[src/rtl/led_display_arbiter.sv]
// led_display_arbiter: round-robin arbiter sharing the 8-bit LED output between pattern sources
//
// Each granted source has its pattern latched and shown for HOLD_TICKS prescaled
// ticks. The grant is then released through a one-cycle DONE state, and priority
// rotates to the source after the winner.
//
// Ports:
//   clk        clock
//   reset      synchronous, active-high reset
//   req        level request per source; hold until done/aborted
//   pattern_in pattern of source i at [8*i+7:8*i]
//   grant      one-hot registered grant, all-zero when idle
//   led_out    registered display value
//   busy       high while a pattern is shown
//   done       one-cycle pulse at release
//   aborted    one-cycle pulse with done when release was early
//
// Optional feature: define LED_ARB_PREEMPT_EN to give req[0] absolute priority.
// Source 0 then wins arbitration unconditionally and preempts any other source
// that is being shown.
module led_display_arbiter #(
  parameter int          NUM_REQ      = 4,
  parameter logic [23:0] TICK_DIV     = 24'd10_000_000,
  parameter logic [7:0]  HOLD_TICKS   = 8'd4,
  parameter logic [7:0]  IDLE_PATTERN = 8'h00
) (
  input  logic                 clk,
  input  logic                 reset,
  input  logic [NUM_REQ-1:0]   req,
  input  logic [8*NUM_REQ-1:0] pattern_in,
  output logic [NUM_REQ-1:0]   grant,
  output logic [7:0]           led_out,
  output logic                 busy,
  output logic                 done,
  output logic                 aborted
);
  localparam int IW = $clog2(NUM_REQ);
  typedef enum logic [1:0] {IDLE, SHOW, DONE} state_t;
  state_t state, state_n;
  logic [IW-1:0] rr_ptr, rr_n, win_q, win_n, win;
  logic [23:0] prescaler, pre_n;
  logic [7:0] tick_cnt, tick_n, led_n, pat;
  logic [NUM_REQ-1:0] grant_n, rot;
  logic busy_n, done_n, abort_n, preempt, tick;
  // Requests rotated so bit 0 is rr_ptr. The downward scan keeps the lowest set bit,
  // which is the first requester at or after rr_ptr.
  always_comb begin
    rot = NUM_REQ'({req, req} >> rr_ptr);
    win = rr_ptr;
    for (int k = NUM_REQ - 1; k >= 0; k--)
      if (rot[k]) win = IW'((int'(rr_ptr) + k) % NUM_REQ);
`ifdef LED_ARB_PREEMPT_EN
    if (req[0]) win = '0;
    preempt = req[0] && !grant[0];
`else
    preempt = 1'b0;
`endif
    pat = 8'(pattern_in >> {win, 3'b000});
  end
  always_comb begin
    state_n = state;
    rr_n    = rr_ptr;
    win_n   = win_q;
    pre_n   = prescaler;
    tick_n  = tick_cnt;
    grant_n = grant;
    led_n   = led_out;
    busy_n  = busy;
    done_n  = 1'b0;
    abort_n = 1'b0;
    tick    = prescaler == TICK_DIV - 24'd1;
    case (state)
      IDLE: if (|req) begin
        state_n = SHOW;
        win_n   = win;
        grant_n = NUM_REQ'(1) << win;
        led_n   = pat;
        pre_n   = '0;
        tick_n  = '0;
        busy_n  = 1'b1;
      end
      SHOW: begin
        pre_n  = tick ? 24'd0 : prescaler + 24'd1;
        tick_n = tick ? tick_cnt + 8'd1 : tick_cnt;
        // The winner's request is checked through grant, which is one-hot on the winner.
        // A dropped request takes precedence over a coincident final tick.
        abort_n = !(|(req & grant)) || preempt;
        if (abort_n || (tick && tick_cnt == HOLD_TICKS - 8'd1)) begin
          state_n = DONE;
          done_n  = 1'b1;
          grant_n = '0;
          led_n   = IDLE_PATTERN;
          busy_n  = 1'b0;
          pre_n   = '0;
          tick_n  = '0;
        end
      end
      DONE: begin
        state_n = IDLE;
        rr_n    = IW'((int'(win_q) + 1) % NUM_REQ);
      end
      default: state_n = IDLE;
    endcase
  end
  always_ff @(posedge clk) begin
    if (reset) begin
      state     <= IDLE;
      rr_ptr    <= '0;
      win_q     <= '0;
      prescaler <= '0;
      tick_cnt  <= '0;
      grant     <= '0;
      led_out   <= IDLE_PATTERN;
      busy      <= 1'b0;
      done      <= 1'b0;
      aborted   <= 1'b0;
    end else begin
      state     <= state_n;
      rr_ptr    <= rr_n;
      win_q     <= win_n;
      prescaler <= pre_n;
      tick_cnt  <= tick_n;
      grant     <= grant_n;
      led_out   <= led_n;
      busy      <= busy_n;
      done      <= done_n;
      aborted   <= abort_n;
    end
  end
endmodule
[config.mk]
export PLATFORM = ihp-sg13g2
export DESIGN_NAME = led_display_arbiter
export DESIGN_NICKNAME = d
export VERILOG_FILES = /design/src/rtl/led_display_arbiter.sv
export SDC_FILE = /design/constraint.sdc
export NUM_CORES = 1
export LEC_CHECK = 0
export BUFFER_PORTS_ARGS = -buffer_cell sg13g2_buf_2
export CORE_MARGIN = 35
export CORE_UTILIZATION = 30
export CTS_BUF_LIST = sg13g2_buf_16
export DETAILED_ROUTE_END_ITERATION = 10
export PLACE_DENSITY_LB_ADDON = 0.3
export SKIP_LAST_GASP = 1
export SYNTH_ARGS = -nofsm -noshare
export SYNTH_HDL_FRONTEND = slang
export SYNTH_SLANG_ARGS = --single-unit
[constraint.sdc]
create_clock -name clk -period 3.1 [get_ports clk]
set_input_delay 0.31 -clock clk [delete_from_list [all_inputs] [get_ports clk]]
set_output_delay 0.31 -clock clk [all_outputs]
set_load 0.03 [all_outputs]
[ihp-sg13g2_excerpts/config.mk]
# Excerpt of ihp-sg13g2/config.mk
# The design's config.mk overrides what is set with ?=.
export DONT_USE_CELLS += \
sg13g2_lgcp_1 \
sg13g2_sighold \
sg13g2_slgcp_1 \
sg13g2_dfrbp_2
export CORE_MARGIN ?= 17.5
export PLACE_DENSITY ?= 0.65
export MIN_ROUTING_LAYER    ?= Metal2
export MAX_ROUTING_LAYER    ?= Metal5
[ihp-sg13g2_excerpts/tech.lef]
# Excerpt of ihp-sg13g2/lef/sg13g2_tech.lef
LAYER Metal2
  TYPE ROUTING ;
  DIRECTION VERTICAL ;
  PITCH 0.48 ;
  WIDTH 0.20 ;
END Metal2
LAYER Metal3
  TYPE ROUTING ;
  DIRECTION HORIZONTAL ;
  PITCH 0.42 ;
  WIDTH 0.20 ;
END Metal3
LAYER Metal4
  TYPE ROUTING ;
  DIRECTION VERTICAL ;
  PITCH 0.48 ;
  WIDTH 0.20 ;
END Metal4
LAYER Metal5
  TYPE ROUTING ;
  DIRECTION HORIZONTAL ;
  PITCH 0.42 ;
  WIDTH 0.20 ;
END Metal5
# Excerpt of ihp-sg13g2/lef/sg13g2_stdcell.lef
SITE CoreSite
  CLASS CORE ;
  SIZE 0.48 BY 3.78 ;
END CoreSite
[ihp-sg13g2_excerpts/setRC.tcl]
# Excerpt of ihp-sg13g2/setRC.tcl
# Resistance in kohm and capacitance in pF, per um of wire. Final timing uses extracted values instead.
set_layer_rc -layer Metal2 -resistance 2.53519E-03 -capacitance 1.69121E-04
set_layer_rc -layer Metal3 -resistance 1.54329E-03 -capacitance 1.82832E-04
set_layer_rc -layer Metal4 -resistance 6.31424E-04 -capacitance 1.66454E-04
set_layer_rc -layer Metal5 -resistance 6.84051E-04 -capacitance 8.57431E-05
set_wire_rc -signal -resistance 2.07259E-03 -capacitance 1.73072E-04
set_wire_rc -clock -resistance 2.48603E-03 -capacitance 1.44812E-04
[ihp-sg13g2_excerpts/cells.lib]
/* Excerpt of the cell library that the flow read, with its values unchanged. It holds, for a
   selection of cell families, the type with the most instances after synthesis (run 1). It also
   covers part of the worst setup path after layout (run 1). Some of that path's arcs have their
   delay table, with only the index points near the path's slews and loads. Further tables are
   examples, with their first few index points only. Other cells, attributes and tables are omitted.
   */
/* ihp-sg13g2/lib/sg13g2_stdcell_typ_1p20V_25C.lib */
library (sg13g2_stdcell_typ_1p20V_25C) {
  delay_model : table_lookup;
  capacitive_load_unit (1,pf);
  leakage_power_unit : "1pW";
  time_unit : "1ns";
  voltage_unit : "1V";
  input_threshold_pct_fall : 50;
  input_threshold_pct_rise : 50;
  nom_temperature : 25;
  nom_voltage : 1.2;
  output_threshold_pct_fall : 50;
  output_threshold_pct_rise : 50;
  slew_lower_threshold_pct_fall : 20;
  slew_lower_threshold_pct_rise : 20;
  slew_upper_threshold_pct_fall : 80;
  slew_upper_threshold_pct_rise : 80;
  operating_conditions (sg13g2_stdcell_typ_1p20V_25C) {
    process : 1;
    temperature : 25;
    voltage : 1.2;
  }
  power_lut_template (POWER_7x7ds1) {
    variable_1 : input_transition_time;
    variable_2 : total_output_net_capacitance;
  }
  lu_table_template (TIMING_DELAY_7x7ds1) {
    variable_1 : input_net_transition;
    variable_2 : total_output_net_capacitance;
  }
  power_lut_template (passive_POWER_7x1ds1) {
    variable_1 : input_transition_time;
  }
  cell (sg13g2_a21oi_1) {
    area : 9.072;
    cell_leakage_power : 114.477;
    pin (Y) {
      direction : "output";
      function : "!((A1*A2)+B1)";
      max_capacitance : 0.3;
      timing () {
        related_pin : "A2";
        timing_sense : negative_unate;
        timing_type : combinational;
        cell_rise (TIMING_DELAY_7x7ds1) {
          index_1 ("0.0186, 0.0966, 0.174");
          index_2 ("0.001, 0.0234");
          values ( \
            "0.0549455, 0.186451", \
            "0.0831245, 0.219637", \
            "0.100136, 0.247476" \
          );
        }
      }
    }
    pin (A1) {
      direction : "input";
      capacitance : 0.00301392;
      rise_capacitance : 0.00298592;
      fall_capacitance : 0.00304192;
    }
    pin (A2) {
      direction : "input";
      capacitance : 0.00304949;
      rise_capacitance : 0.00309582;
      fall_capacitance : 0.00300316;
    }
    pin (B1) {
      direction : "input";
      capacitance : 0.00287829;
      rise_capacitance : 0.0029488;
      fall_capacitance : 0.00280779;
    }
  }
  cell (sg13g2_and4_1) {
    area : 14.5152;
    pin (X) {
      direction : "output";
      function : "(A*B*C*D)";
      max_capacitance : 0.3;
      timing () {
        related_pin : "D";
        timing_sense : positive_unate;
        timing_type : combinational;
        cell_rise (TIMING_DELAY_7x7ds1) {
          index_1 ("0.0966, 0.174");
          index_2 ("0.001, 0.0234");
          values ( \
            "0.167619, 0.250848", \
            "0.188147, 0.272422" \
          );
        }
      }
    }
    pin (A) {
      direction : "input";
      capacitance : 0.00236977;
      rise_capacitance : 0.0023564;
      fall_capacitance : 0.00238314;
    }
    pin (B) {
      direction : "input";
      capacitance : 0.00249579;
      rise_capacitance : 0.00253026;
      fall_capacitance : 0.00246131;
    }
    pin (C) {
      direction : "input";
      capacitance : 0.00249119;
      rise_capacitance : 0.00253497;
      fall_capacitance : 0.00244741;
    }
    pin (D) {
      direction : "input";
      capacitance : 0.00249915;
      rise_capacitance : 0.00255237;
      fall_capacitance : 0.00244592;
    }
  }
  cell (sg13g2_dfrbpq_1) {
    area : 48.9888;
    cell_leakage_power : 510.516;
    pin (Q) {
      direction : "output";
      function : "IQ";
      max_capacitance : 0.3;
      timing () {
        related_pin : "CLK";
        timing_sense : non_unate;
        timing_type : rising_edge;
        cell_rise (TIMING_DELAY_7x7ds1) {
          index_1 ("0.0186, 0.0966");
          index_2 ("0.0234, 0.039, 0.0648");
          values ( \
            "0.221556, 0.264872, 0.336742", \
            "0.259702, 0.303134, 0.374646" \
          );
        }
      }
    }
    pin (CLK) {
      direction : "input";
      capacitance : 0.00276968;
      rise_capacitance : 0.00296935;
      fall_capacitance : 0.00253673;
      internal_power () {
        rise_power (passive_POWER_7x1ds1) {
          index_1 ("0.0186, 0.0966");
          values ( \
            "0.0110468, 0.0106605" \
          );
        }
      }
    }
    pin (D) {
      direction : "input";
      capacitance : 0.00141962;
      rise_capacitance : 0.00140953;
      fall_capacitance : 0.00142972;
    }
    pin (RESET_B) {
      direction : "input";
      capacitance : 0.00508666;
      rise_capacitance : 0.00509659;
      fall_capacitance : 0.00507838;
    }
    ff (IQ,IQN) {
      clear : "RESET_B'";
      clocked_on : "CLK";
      next_state : "D";
    }
  }
  cell (sg13g2_inv_1) {
    area : 5.4432;
    cell_leakage_power : 63.0032;
    pin (Y) {
      direction : "output";
      function : "!(A)";
      max_capacitance : 0.3;
    }
    pin (A) {
      direction : "input";
      capacitance : 0.00286745;
      rise_capacitance : 0.0029192;
      fall_capacitance : 0.00281571;
    }
  }
  cell (sg13g2_nand4_1) {
    area : 10.8864;
    pin (Y) {
      direction : "output";
      function : "!(A*B*C*D)";
      max_capacitance : 0.3;
      timing () {
        related_pin : "C";
        timing_sense : negative_unate;
        timing_type : combinational;
        cell_fall (TIMING_DELAY_7x7ds1) {
          index_1 ("0.0186, 0.0966");
          index_2 ("0.001, 0.0234");
          values ( \
            "0.0791897, 0.257114", \
            "0.10484, 0.287102" \
          );
        }
      }
    }
    pin (A) {
      direction : "input";
      capacitance : 0.00287103;
      rise_capacitance : 0.00290247;
      fall_capacitance : 0.00283958;
    }
    pin (B) {
      direction : "input";
      capacitance : 0.00301034;
      rise_capacitance : 0.00310698;
      fall_capacitance : 0.00291369;
    }
    pin (C) {
      direction : "input";
      capacitance : 0.00302907;
      rise_capacitance : 0.00313842;
      fall_capacitance : 0.00291972;
    }
    pin (D) {
      direction : "input";
      capacitance : 0.00299934;
      rise_capacitance : 0.00312127;
      fall_capacitance : 0.00287742;
    }
  }
  cell (sg13g2_nor2_1) {
    area : 7.2576;
    cell_leakage_power : 82.9235;
    pin (Y) {
      direction : "output";
      function : "!(A+B)";
      max_capacitance : 0.3;
    }
    pin (A) {
      direction : "input";
      capacitance : 0.00304068;
      rise_capacitance : 0.00301218;
      fall_capacitance : 0.00306918;
    }
    pin (B) {
      direction : "input";
      capacitance : 0.00291906;
      rise_capacitance : 0.00299277;
      fall_capacitance : 0.00284534;
    }
  }
  cell (sg13g2_nor3_2) {
    area : 16.3296;
    pin (Y) {
      direction : "output";
      function : "!(A+B+C)";
      max_capacitance : 0.6;
      timing () {
        related_pin : "B";
        timing_sense : negative_unate;
        timing_type : combinational;
        cell_rise (TIMING_DELAY_7x7ds1) {
          index_1 ("0.0966, 0.174");
          index_2 ("0.001, 0.0468");
          values ( \
            "0.0892436, 0.298488", \
            "0.103805, 0.324675" \
          );
        }
      }
    }
    pin (A) {
      direction : "input";
      capacitance : 0.00575969;
      rise_capacitance : 0.00569391;
      fall_capacitance : 0.00582547;
    }
    pin (B) {
      direction : "input";
      capacitance : 0.0057518;
      rise_capacitance : 0.00575015;
      fall_capacitance : 0.00575344;
    }
    pin (C) {
      direction : "input";
      capacitance : 0.00557185;
      rise_capacitance : 0.00574315;
      fall_capacitance : 0.00540054;
    }
  }
  cell (sg13g2_o21ai_1) {
    area : 9.072;
    cell_leakage_power : 126.64;
    pin (Y) {
      direction : "output";
      function : "!((A1+A2)*B1)";
      max_capacitance : 0.3;
      internal_power () {
        related_pin : "B1";
        rise_power (POWER_7x7ds1) {
          index_1 ("0.0186, 0.0966");
          index_2 ("0.001, 0.0234");
          values ( \
            "0.00172614, 0.00224959", \
            "0.00156982, 0.00200902" \
          );
        }
      }
    }
    pin (A1) {
      direction : "input";
      capacitance : 0.00337155;
      rise_capacitance : 0.00346418;
      fall_capacitance : 0.00327892;
    }
    pin (A2) {
      direction : "input";
      capacitance : 0.0033406;
      rise_capacitance : 0.00352754;
      fall_capacitance : 0.00315366;
    }
    pin (B1) {
      direction : "input";
      capacitance : 0.00320963;
      rise_capacitance : 0.00329962;
      fall_capacitance : 0.00311964;
    }
  }
  cell (sg13g2_or3_1) {
    area : 12.7008;
    pin (X) {
      direction : "output";
      function : "(A+B+C)";
      max_capacitance : 0.3;
      timing () {
        related_pin : "C";
        timing_sense : positive_unate;
        timing_type : combinational;
        cell_fall (TIMING_DELAY_7x7ds1) {
          index_1 ("0.0966, 0.174");
          index_2 ("0.001, 0.0234");
          values ( \
            "0.141305, 0.216676", \
            "0.164365, 0.241043" \
          );
        }
      }
    }
    pin (A) {
      direction : "input";
      capacitance : 0.00259423;
      rise_capacitance : 0.00260481;
      fall_capacitance : 0.00258366;
    }
    pin (B) {
      direction : "input";
      capacitance : 0.00252763;
      rise_capacitance : 0.00256438;
      fall_capacitance : 0.00249088;
    }
    pin (C) {
      direction : "input";
      capacitance : 0.00240308;
      rise_capacitance : 0.00249939;
      fall_capacitance : 0.00230678;
    }
  }
}
Word-level counts from Yosys, hierarchy flattened. Index checks and enable logic that the tools add are counted. W data, S select, Z words.

Bits in registers: 53. Bits of input ports: 38. Output and inout bits: 15. Word-level logic and storage cells: 66.

Add/subtract/negate cells: 6. Equal/unequal tests: 7. Shifts and indexed selects: 3. Multiplexer cells: 25. Bitwise logic cells: 2. Reduce and logical (&&, ||, !) cells: 13.

Operators with widths (count): $mux W24 (3); $pmux W24 S2 (1); $mux W8 (5); $pmux W8 S2 (2); $shr A32 B5 Y8 (1); $add A24 B1 Y24 const B (1); $eq A24 B24 Y1 const B (1); $mux W2 (6); $add A8 B1 Y8 const B (1); $eq A8 B2 Y1 const B (1); $mux W4 (2); $pmux W4 S2 (1); $reduce_or A4 Y1 (2); $shr A8 B2 Y4 (1); $reduce_and A2 Y1 (3); $reduce_and A3 Y1 (2); $add A2 B1 Y2 const B (2); $add A2 B2 Y2 const B (2); $and A4 B4 Y4 (1); $ne A2 B2 Y1 const B (2); $pmux W2 S2 (1); $shl A1 B2 Y4 const A (1); $mux W1 (3); $ne A3 B3 Y1 const B (1); other kinds (10) (10).

Logic depth before layout (Yosys ltp). Gate-level depths: netlist (run 1).

Word-level depth: 8. Gate-level depth with buffers: 7. Depth with buffers taken out: 6.

Least setup slack after synthesis (run 1). No wires, ideal clock.

Path type: reg-to-reg. From: register prescaler[12]. To: register led_out[2]. Setup time: 0.122 ns. Arrival time: 1.225 ns. Required time: 2.978 ns. Slack: 1.753 ns. Stages on the path, launching flop included: 8. Path buffers: 1. Period minus slack after synthesis: 1.347 ns. Cell sequence: dfrbpq_1 > and4_1 > nand4_1 > nor3_2 > a21oi_2 > nor2_2 > buf_2 > o21ai_1.

Cells in the longest elaborated chain, start to end: 5.

RTL lines: start, declared (line 41) `logic [23:0] prescaler, pre_n;`; start signal, assigned (line 121) `prescaler <= pre_n;`; $eq A24 B24 Y1 (line 71) `tick = prescaler == TICK_DIV - 24'd1;`; $logic_and A1 B1 Y1 (line 88) `if (abort_n || (tick && tick_cnt == HOLD_TICKS - 8'd1)) begin`; $logic_or A1 B1 Y1 (line 88); $ne A2 B2 Y1 (no source line); $reduce_and A3 Y1 (no source line); end signal, assigned (line 124) `led_out <= led_n;`; end, declared (line 32) `output logic [7:0] led_out,`.

No other way between the ends. A chain may end at the register's enable or synchronous reset.

Worst setup path in the final report (run 1).
From: register prescaler[12]. To: register tick_cnt[7].

Cells in the longest elaborated chain, start to end: 5. Elaborated cells between the ends (all ways): 7. Those cells by class: eq/ne (2); mux (2); reduce/logical (3).

RTL lines: $eq A24 B24 Y1 * (line 71); $logic_and A1 B1 Y1 (line 88); $logic_or A1 B1 Y1 (line 88); $ne A3 B3 Y1 (no source line) or $mux W8 (tied branches); $reduce_and A3 Y1 (no source line) or $pmux W8 S2 (tied branches); end signal, assigned (line 122) `tick_cnt <= tick_n;`; end, declared (line 42) `logic [7:0] tick_cnt, tick_n, led_n, pat;`.

Mark *: on every way between the ends. The rest lies on a longest branch, timed or not.

Use of the excerpt's cells after synthesis (run 1).
Cells by type: dfrbpq_1 (count 53, total area 2596.4 um2); o21ai_1 (count 37, total area 335.7 um2); nor2_1 (count 32, total area 232.2 um2); inv_1 (count 26, total area 141.5 um2); a21oi_1 (count 24, total area 217.7 um2); nand4_1 (count 20, total area 217.7 um2); and4_1 (count 5, total area 72.6 um2); or3_1 (count 3, total area 38.1 um2); nor3_2 (count 1, total area 16.3 um2); types not in the excerpt (23) (count 143, total area 1574.4 um2); all cells (count 344, total area 5442.7 um2).

Slew, load and delay along the final worst setup path (run 1). Extracted parasitics: loads include the wires, and delays are computed at the effective capacitance, not at the whole load.

Path type: reg-to-reg. Launch clock arrival: 0.1634 ns.

Arc by arc: dfrbpq_1 (arc CLK->Q, edges rise->rise, input wire delay 0.0000 ns, slew at the input 0.0234 ns, load 0.0307 pF, arc delay 0.2440 ns, arrival at the output 0.4074 ns); and4_1 (arc D->X, edges rise->rise, input wire delay 0.0002 ns, slew at the input 0.1299 ns, load 0.0055 pF, arc delay 0.1932 ns, arrival at the output 0.6008 ns); nand4_1 (arc C->Y, edges rise->fall, input wire delay 0.0000 ns, slew at the input 0.0476 ns, load 0.0101 pF, arc delay 0.1619 ns, arrival at the output 0.7628 ns); nor3_2 (arc B->Y, edges fall->rise, input wire delay 0.0002 ns, slew at the input 0.1448 ns, load 0.0271 pF, arc delay 0.2213 ns, arrival at the output 0.9842 ns); buf_1 (arc A->X, edges rise->rise, input wire delay 0.0005 ns, slew at the input 0.2045 ns, load 0.0253 pF, arc delay 0.1821 ns, arrival at the output 1.1668 ns); buf_1 (arc A->X, edges rise->rise, input wire delay 0.0002 ns, slew at the input 0.1100 ns, load 0.0399 pF, arc delay 0.1986 ns, arrival at the output 1.3656 ns); nor2_1 (arc A->Y, edges rise->fall, input wire delay 0.0003 ns, slew at the input 0.1678 ns, load 0.0312 pF, arc delay 0.1769 ns, arrival at the output 1.5429 ns); or3_1 (arc C->X, edges fall->fall, input wire delay 0.0004 ns, slew at the input 0.1312 ns, load 0.0043 pF, arc delay 0.1629 ns, arrival at the output 1.7062 ns); a21oi_1 (arc A2->Y, edges fall->rise, input wire delay 0.0000 ns, slew at the input 0.0389 ns, load 0.0018 pF, arc delay 0.0672 ns, arrival at the output 1.7734 ns).

Arrival time: 1.7734 ns. Required time: 3.1367 ns. Slack: 1.3633 ns.

==> flow_summary.ini, run 1 <==
[outcome]
status = finished clean

[power_and_ir_drop]
p_leak_nw = 688
ir_drop_mv = 2.27
power_density_nw_per_um2 = 260

[job]
drv_cap = 0

[clock_network]
clock_latency_ps = 160
cts_tree = done
clockBufferDepth = 2
cts_max_level = 3
cts_setup_buffers = 0
cts_buffers = 9
cts_sinks = 53
cts-resized-gates = 0
path_clk_slew_ps = 20
cts_hold_buf = 0
root_buffer = buf_16

[worst_setup_path]
cp.arrival_ps = 1770
critPathLaunchType = register
worstSetupEndpointType = register
r2r_slack_ps = 1360
worst-path-buf-inv = 2
slowest_stage = dfrbpq_1
path_cells = and4_1 > nand4_1 > nor3_2 > buf_1 > buf_1 > nor2_1 > or3_1 > a21oi_1
crit_required_ps = 3140
rr_worst_depth = 8
cpPeakStageDelay_ps = 240
path_class = reg2reg
cp_common_cell = buf_1
crit_start = prescaler[12]$_SDFFE_PP0P_
endpoint = tick_cnt[7]$_SDFFE_PP0P_
cpLargestDelayFamily = simple AND/OR/NAND/NOR gates
r2r-start = prescaler[12]$_SDFFE_PP0P_
worst-path-stages = 8
timing.rr.end = tick_cnt[7]$_SDFFE_PP0P_
path_max_fanout = 8

[global_routing]
antenna_found_initial = 0
grt_pass1_wl_mm = 17.8
first_global_vias = 2764
grt_start_max_net_pins = 9
grt-ovfl-total = 0
grt_use_total_pct = 3.71

[die]
dieHeight_um = 205
nWellTaps = 0
fp.dieArea_um2 = 41900
die_w_um = 205
rows = 34
initial_utilization_pct = 31.5
core_um2 = 17300
ios = 53

[timing]
finalCritPeriodShare_pct = 56.0
setup_violations = 0
maxSlewViolCount = 0
finalHoldViolCount = 0
period_needed_ps = 1740
finalClockSkew_ps = 2.47
max_freq_mhz = 576
tns_ps = 0
drv_fanout = 0
worst_pin_slew_ps = 452
rsz0062_at_grt = false
slew_headroom_pct = 82.0

[cells_and_area]
nets = 503
diodes = 0
fillers = 1080
final_cell_mix = dfrbpq_1, tiehi, buf_2
area_growth_pct = 24.1
drive_gt1_share_pct = 13.9
multiInputGateArea_um2 = 2610
instances_no_fill = 466
seq_area_um2 = 2600

[place]
portBuffers = 52
dpl.hpwl_mm = 9.19
gp_congestion = 0.510
dp.cells = 454

[drt]
drt-metal2-wl_mm = 6.15
dr_wl_metal4_um = 283
drcViolationCount = 0
post_drt_wl_per_cell_um = 24.5
dr.pass1.iters = 4
top_layer = Metal4
vias_per_cell = 5.87
antenna_left = 0
dr_wl_metal3_mm = 4.98
wl_mm = 11.4
drtIter0Drc = 105
via_count = 2735

[yosys]
synthesis.area_um2 = 5440
yosysUniqueCellTypes = 32
ys_seq_area_share_pct = 47.7
syn_inst = 344
ys_seq_elements = 53
synth_area_per_cell_um2 = 15.8
ys.warnings.count = 1

[min_path]
hold_path.class = reg2reg
-- cell families (layout without fill, tap and decap cells) --
group                  Yosys count  in the layout  share of synthesized area, %
AND/OR/NAND/NOR                140            140                          23.9
multiplexers                    18             18                          6.00
AO/OA/AOI/OAI                   80             80                          14.3
XOR/XNOR                        14             14                          3.73
other                            1             53                         0.133
buffers and inverters           38            108                          4.27
flip-flops                      53             53                          47.7
-- how the worst min path moves through the flow --
stage | startpoint | end | cells after the start
global placement | prescaler[9]$_SDFFE_PP0P_ | prescaler[9]$_SDFFE_PP0P_ | 2
finish | prescaler[9]$_SDFFE_PP0P_ | prescaler[9]$_SDFFE_PP0P_ | 2
detailed placement | prescaler[9]$_SDFFE_PP0P_ | prescaler[9]$_SDFFE_PP0P_ | 2
CTS | reset | rr_ptr[0]$_SDFFE_PP0P_ | 2
global route | reset | rr_ptr[0]$_SDFFE_PP0P_ | 2
floorplan | prescaler[9]$_SDFFE_PP0P_ | prescaler[9]$_SDFFE_PP0P_ | 2
-- final cells by class --
| class | instances | share of cell area (%) |
|---|---|---|
| clock buffer | 9 | 6.04 |
| clock inverter | 3 | 0.242 |
| inverter | 26 | 2.09 |
| multi-input combinational | 252 | 38.6 |
| sequential | 53 | 38.4 |
| tie | 53 | 5.69 |
| timing repair buffer | 70 | 8.92 |
-- registers in the layout (all words and copies together), names as in the netlist --
register   cells
aborted        1
busy           1
done           1
grant          4
led_out        8
prescaler     24
rr_ptr         2
state          2
tick_cnt       8
win_q          2
-- metal layers --
layer / GRT usage, % / up-vias
Metal1: - / 1453
Metal2: 9.31 / 1226
Metal3: 5.87 / 56
Metal4: 0 / 0
Metal5: 0 / -
-- per-stage QoR --
stage          instance area [um2]  setup WS [ps]  hold slack, ps  util, %  total power [mW]
6_report                      6760           1360             294     39.1              1.76
5_1_grt                       6760           1220             284     39.1              1.82
4_1_cts                       6760           1400             277     39.1              1.78
3_5_place_dp                  6330           1250             285     36.7              1.14
3_3_place_gp                  6330           1330             284     36.7              1.14
2_1_floorplan                 5820           1750             260        -              1.08
-- synthesized netlist by cell type --
cell	instances	area, um2
xnor2_1	5	72.6
tiehi	1	7.26
nand3_1	10	90.7
a22oi_1	12	130
dfrbpq_1	53	2600
inv_1	26	142
a221oi_1	2	29.0
a21o_1	4	50.8
buf_1	10	72.6
nand2b_1	7	63.5
or2_1	4	36.3
nand2_1	24	174
buf_2	2	18.1
a21oi_1	24	218
nor3_2	1	16.3
nor4_2	1	21.8
or4_1	2	29.0
and3_1	1	12.7
nor3_1	6	54.4
nor4_1	5	54.4
and4_1	5	72.6
nand3b_1	3	38.1
o21ai_1	37	336
nor2_2	1	10.9
nand4_1	20	218
nor2_1	32	232
mux2_1	18	327
or3_1	3	38.1
nor2b_1	5	45.4
a21oi_2	1	14.5
and2_1	10	90.7
xor2_1	9	131
-- report_power, final --
| part | switching (mW) | internal [mW] | total (mW) |
|---|---|---|---|
| registers | 0.0109 | 0.963 | 0.974 |
| logic | 0.0985 | 0.0612 | 0.160 |
| clock network | 0.200 | 0.425 | 0.625 |
| total | 0.310 | 1.45 | 1.76 |
-- worst reg2reg max path, stage by stage (launching register included) --
cell and delay, ps:
dfrbpq_1 240, and4_1 190, nand4_1 160, nor3_2 220, buf_1 180, buf_1 200, nor2_1 180, or3_1 160
a21oi_1 70
Power figures use the tool's default switching activity.
==> run 2: changes to the inputs <==
==> constraint.sdc (replaced) <==
create_clock -name clk -period 1.8 [get_ports clk]
set_input_delay 0.18 -clock clk [delete_from_list [all_inputs] [get_ports clk]]
set_output_delay 0.18 -clock clk [all_outputs]
set_load 0.03 [all_outputs]
==> run 2 against run 1 <==
  * Clock skew about the same
  * First-iteration DRC count shrank 28%
  * Non-clock buffer count up 5
  * Combinational power increased by 73%
  * Flip-flop and latch count is the same
  * Total power rose by 72%
  * Critical endpoint unchanged
  * Via count is 3.3% lower
  * Routed wire length rose by 0.18%
==> flow_summary.ini, run 2 (same netlist as run 1, synthesis figures left out) <==
[global_routing]
grt_start_max_net_pins = 9
antenna_found_initial = 0
grt-ovfl-total = 0
grt_pass1_wl_mm = 18.0
grt_use_total_pct = 3.77
first_global_vias = 2795

[drt]
drt-metal2-wl_mm = 6.53
drcViolationCount = 0
post_drt_wl_per_cell_um = 24.3
via_count = 2645
vias_per_cell = 5.62
antenna_left = 0
dr_wl_metal4_um = 174
drtIter0Drc = 76
wl_mm = 11.4
dr.pass1.iters = 4
dr_wl_metal3_mm = 4.73

[worst_setup_path]
crit_required_ps = 1830
timing.rr.end = tick_cnt[7]$_SDFFE_PP0P_
worst-path-buf-inv = 2
path_max_fanout = 8
cpPeakStageDelay_ps = 230
path_cells = nor4_1 > nand4_1 > nor3_2 > buf_1 > buf_1 > nor2_1 > or3_1 > a21oi_1
path_class = reg2reg
critPathLaunchType = register
r2r_slack_ps = 250
cp.arrival_ps = 1580
r2r-start = prescaler[16]$_SDFFE_PP0P_
cp_common_cell = buf_1
worstSetupEndpointType = register
cpLargestDelayFamily = simple AND/OR/NAND/NOR gates
slowest_stage = dfrbpq_1
rr_worst_depth = 8

[timing]
rsz0062_at_grt = false
drv_fanout = 0
worst_pin_slew_ps = 350
setup_violations = 0
maxSlewViolCount = 0
max_freq_mhz = 647
slew_headroom_pct = 86.0
finalHoldViolCount = 0
period_needed_ps = 1550
finalCritPeriodShare_pct = 85.9
finalClockSkew_ps = 2.33
tns_ps = 0

[cells_and_area]
largest_register = prescaler
area_growth_pct = 24.9
final_common_cell = buf_2
drive_gt1_share_pct = 14.2
top_regs = prescaler x24, led_out x8, tick_cnt x8
diodes = 0
final_cell_mix = buf_2, dfrbpq_1, tiehi
nets = 508
largest_reg_flops = 24
utilization_pct = 39.3
instances_no_fill = 471
finalInstanceArea_um2 = 6800

[place]
portBuffers = 52
gp_congestion = 0.510
place_area_um2 = 6370
dpl.hpwl_mm = 9.38
dp.cells = 459

[die]
rows = 34
dieHeight_um = 205
core_um2 = 17300
nWellTaps = 0
ios = 53
fp.dieArea_um2 = 41900
die_w_um = 205
initial_utilization_pct = 31.5

[clock_network]
cts_sinks = 53
cts_hold_buf = 0
cts_tree = done
cts_max_level = 3
path_clk_slew_ps = 20
cts_setup_buffers = 0
cts-resized-gates = 0
clock_latency_ps = 160
clockBufferDepth = 2
root_buffer = buf_16
cts_buffers = 9

[power_and_ir_drop]
power_density_nw_per_um2 = 445
ir_drop_mv = 8.05
p_leak_nw = 683

[min_path]
hold_end = win_q[1]$_SDFFE_PP0P_
hp-start = reset
holdPathStages = 3
hold_path.class = in2reg

[outcome]
status = finished clean

[job]
drv_cap = 0
run 2: worst max-delay path by stage:
stage                                     startpoint                        to  slack [ps]  cells past startpoint
after global routing       prescaler[2]$_SDFFE_PP0P_  tick_cnt[6]$_SDFFE_PP0P_         120                      8
after global placement    prescaler[16]$_SDFFE_PP0P_  tick_cnt[7]$_SDFFE_PP0P_         280                      8
final                     prescaler[16]$_SDFFE_PP0P_  tick_cnt[7]$_SDFFE_PP0P_         250                      8
after CTS                 prescaler[16]$_SDFFE_PP0P_  tick_cnt[7]$_SDFFE_PP0P_         230                      8
after detailed placement  prescaler[16]$_SDFFE_PP0P_  tick_cnt[7]$_SDFFE_PP0P_         250                      8
after floorplan           prescaler[12]$_SDFFE_PP0P_   led_out[2]$_SDFFE_PP0P_         450                      7
run 2: through the flow:
stage                     power (mW)  hold slack [ps]  worst slack (ps)
after floorplan                 1.86              260               453
after global placement          1.97              282               278
after detailed placement        1.97              293               245
after CTS                       3.06              286               234
after global routing            3.12              301               118
final                           3.02              294               255
run 2: final cells by class:
cell class	instances	area [um2]
Clock buffer	9	408
Clock inverter	3	16.3
Fill cell	1102	10500
Inverter	26	142
Multi-Input combinational cell	252	2610
Sequential cell	53	2600
Tie cell	53	385
Timing Repair Buffer	75	642
run 2: power breakdown:
part           total [mW]  switching, mW  internal (mW)
clock network        1.07          0.338          0.731
registers            1.68         0.0188           1.66
logic               0.277          0.170          0.107
run 2: worst min-delay path: stages:
cell,delay [ps]
buf_2,80
buf_1,110
a21oi_1,40
run 2: per-layer routing:
metal	up-vias	part of all wire, %	track usage (%)
Metal1	1458	-	-
Metal2	1150	57	9.71
Metal3	37	41	5.76
Metal4	0	1.5	0
Metal5	-	0	0
==> run 3: changes to the inputs <==
--- a/config.mk
+++ b/config.mk
@@ -11,6 +11,7 @@
 export CTS_BUF_LIST = sg13g2_buf_16
 export DETAILED_ROUTE_END_ITERATION = 10
 export PLACE_DENSITY_LB_ADDON = 0.3
+export REMOVE_ABC_BUFFERS = 1
 export SKIP_LAST_GASP = 1
 export SYNTH_ARGS = -nofsm -noshare
 export SYNTH_HDL_FRONTEND = slang
==> constraint.sdc (replaced) <==
create_clock -name clk -period 1.95 [get_ports clk]
set_input_delay 0.195 -clock clk [delete_from_list [all_inputs] [get_ports clk]]
set_output_delay 0.195 -clock clk [all_outputs]
set_load 0.03 [all_outputs]
==> run 3 against run 2 <==
  * Sequential power fell by 8%
  * Core utilization down 0.15 points
  * Clock power decreased by 8%
  * Critical path depth unchanged
  * First-iteration DRC count increased by 140%
  * Clock skew increased by 1.4 ps
  * Sequential share of layout area grew 0.14 points
  * Cell area decreased by 0.37%
  * Count of clock-buffer cells in the layout unchanged
  * Hold slack lost 3.0 ps
  * Critical endpoint is now tick_cnt[2]$_SDFFE_PP0P_
  * Largest cell class unchanged
  * Highest routed layer is now Metal5
==> flow_summary.ini, run 3 (same netlist as run 1, synthesis figures left out) <==
[outcome]
status = finished clean

[drt]
drcViolationCount = 0
dr_wl_metal3_mm = 4.09
wl_mm = 11.2
dr.pass1.iters = 4
vias_per_cell = 5.74
dr_wl_metal4_um = 230
antenna_left = 0
drtIter0Drc = 181
top_layer = Metal5
drt-metal2-wl_mm = 6.85
via_count = 2686
post_drt_wl_per_cell_um = 23.9

[global_routing]
grt-ovfl-total = 0
antenna_found_initial = 0
grt_pass1_wl_mm = 17.5
grt_start_max_net_pins = 9
first_global_vias = 2711
grt_use_total_pct = 3.64

[worst_setup_path]
path_class = reg2reg
cp.arrival_ps = 1630
crit_required_ps = 1990
critPathLaunchType = register
timing.rr.end = tick_cnt[2]$_SDFFE_PP0P_
worstSetupEndpointType = register
r2r_slack_ps = 360
r2r-start = prescaler[12]$_SDFFE_PP0P_
path_max_fanout = 8
rr_worst_depth = 8

[min_path]
hold_path.class = in2reg
hp-start = reset
holdPathStages = 4
hold_end = aborted$_SDFF_PP0_

[timing]
setup_violations = 0
period_needed_ps = 1590
finalClockSkew_ps = 3.69
drv_fanout = 0
tns_ps = 0
max_freq_mhz = 631
slew_headroom_pct = 83.4
worst_pin_slew_ps = 417
maxSlewViolCount = 0
finalCritPeriodShare_pct = 81.3
finalHoldViolCount = 0
rsz0062_at_grt = false

[power_and_ir_drop]
power_mw = 2.79
power_density_nw_per_um2 = 412
p_leak_nw = 684
ir_drop_mv = 8.97

[die]
dieHeight_um = 205
ios = 53
rows = 34
initial_utilization_pct = 31.5
core_um2 = 17300
nWellTaps = 0
die_w_um = 205
fp.dieArea_um2 = 41900

[clock_network]
cts_buffers = 9
cts_tree = done
root_buffer = buf_16
cts_max_level = 3
cts_sinks = 53
cts-resized-gates = 0
clock_latency_ps = 160
path_clk_slew_ps = 20
cts_setup_buffers = 0
clockBufferDepth = 2
cts_hold_buf = 0

[place]
gp_congestion = 0.458
portBuffers = 52
dpl.hpwl_mm = 9.02

[cells_and_area]
area_growth_pct = 24.4
largest_reg_flops = 24
largest_register = prescaler
top_regs = prescaler x24, led_out x8, tick_cnt x8
diodes = 0
fillers = 1103
drive_gt1_share_pct = 13.9
nets = 505
final_cell_mix = dfrbpq_1, tiehi, buf_2

[job]
drv_cap = 0
[run 3: critical path, stage by stage (launching register included)]
cell and delay, ps:
dfrbpq_1 240, and4_1 190, nand4_1 160, nor3_2 200, buf_1 180, buf_1 180
mux2_1 190, a22oi_1 90, nor2_1 40
[run 3: through the flow]
stage / instances / worst slack [ps] / instance area (um2) / hold WS [ps] / util [%]
floorplan: 384 / 270 / 5730 / 248 / -
global placement: 456 / 438 / 6350 / 282 / 36.7
detailed placement: 456 / 396 / 6350 / 287 / 36.7
CTS: 468 / 374 / 6770 / 273 / 39.2
global route: 468 / 218 / 6770 / 296 / 39.2
finish: 468 / 364 / 6770 / 291 / 39.2
[run 3: layer usage]
layer	vias to the layer above	GRT usage, %
Metal2	1175	10.4
Metal1	1453	-
Metal3	56	4.74
Metal5	-	0
Metal4	2	0
[run 3: worst max-delay path by stage]
stage	from	endpoint	slack (ps)
2_1_floorplan	req[1]	busy$_SDFFE_PP0P_	270
3_3_place_gp	prescaler[16]$_SDFFE_PP0P_	tick_cnt[2]$_SDFFE_PP0P_	440
3_5_place_dp	req[3]	led_out[1]$_SDFFE_PP0P_	400
4_1_cts	prescaler[12]$_SDFFE_PP0P_	led_out[1]$_SDFFE_PP0P_	370
5_1_grt	prescaler[12]$_SDFFE_PP0P_	led_out[1]$_SDFFE_PP0P_	220
6_report	prescaler[12]$_SDFFE_PP0P_	tick_cnt[2]$_SDFFE_PP0P_	360
[run 3: area by class of cell]
class	count	area (um2)	share of cell area [%]
clock buffer	9	408	6.03
inverter	26	142	2.09
clock inverter	3	16.3	0.241
timing repair buffer	72	617	9.11
tie	53	385	5.68
multi-input combinational	252	2610	38.5
sequential	53	2600	38.3
[run 3: report_power, final]
group / internal, mW / switching [mW]
sequential: 1.53 / 0.0171
combinational: 0.0982 / 0.157
clock: 0.675 / 0.308
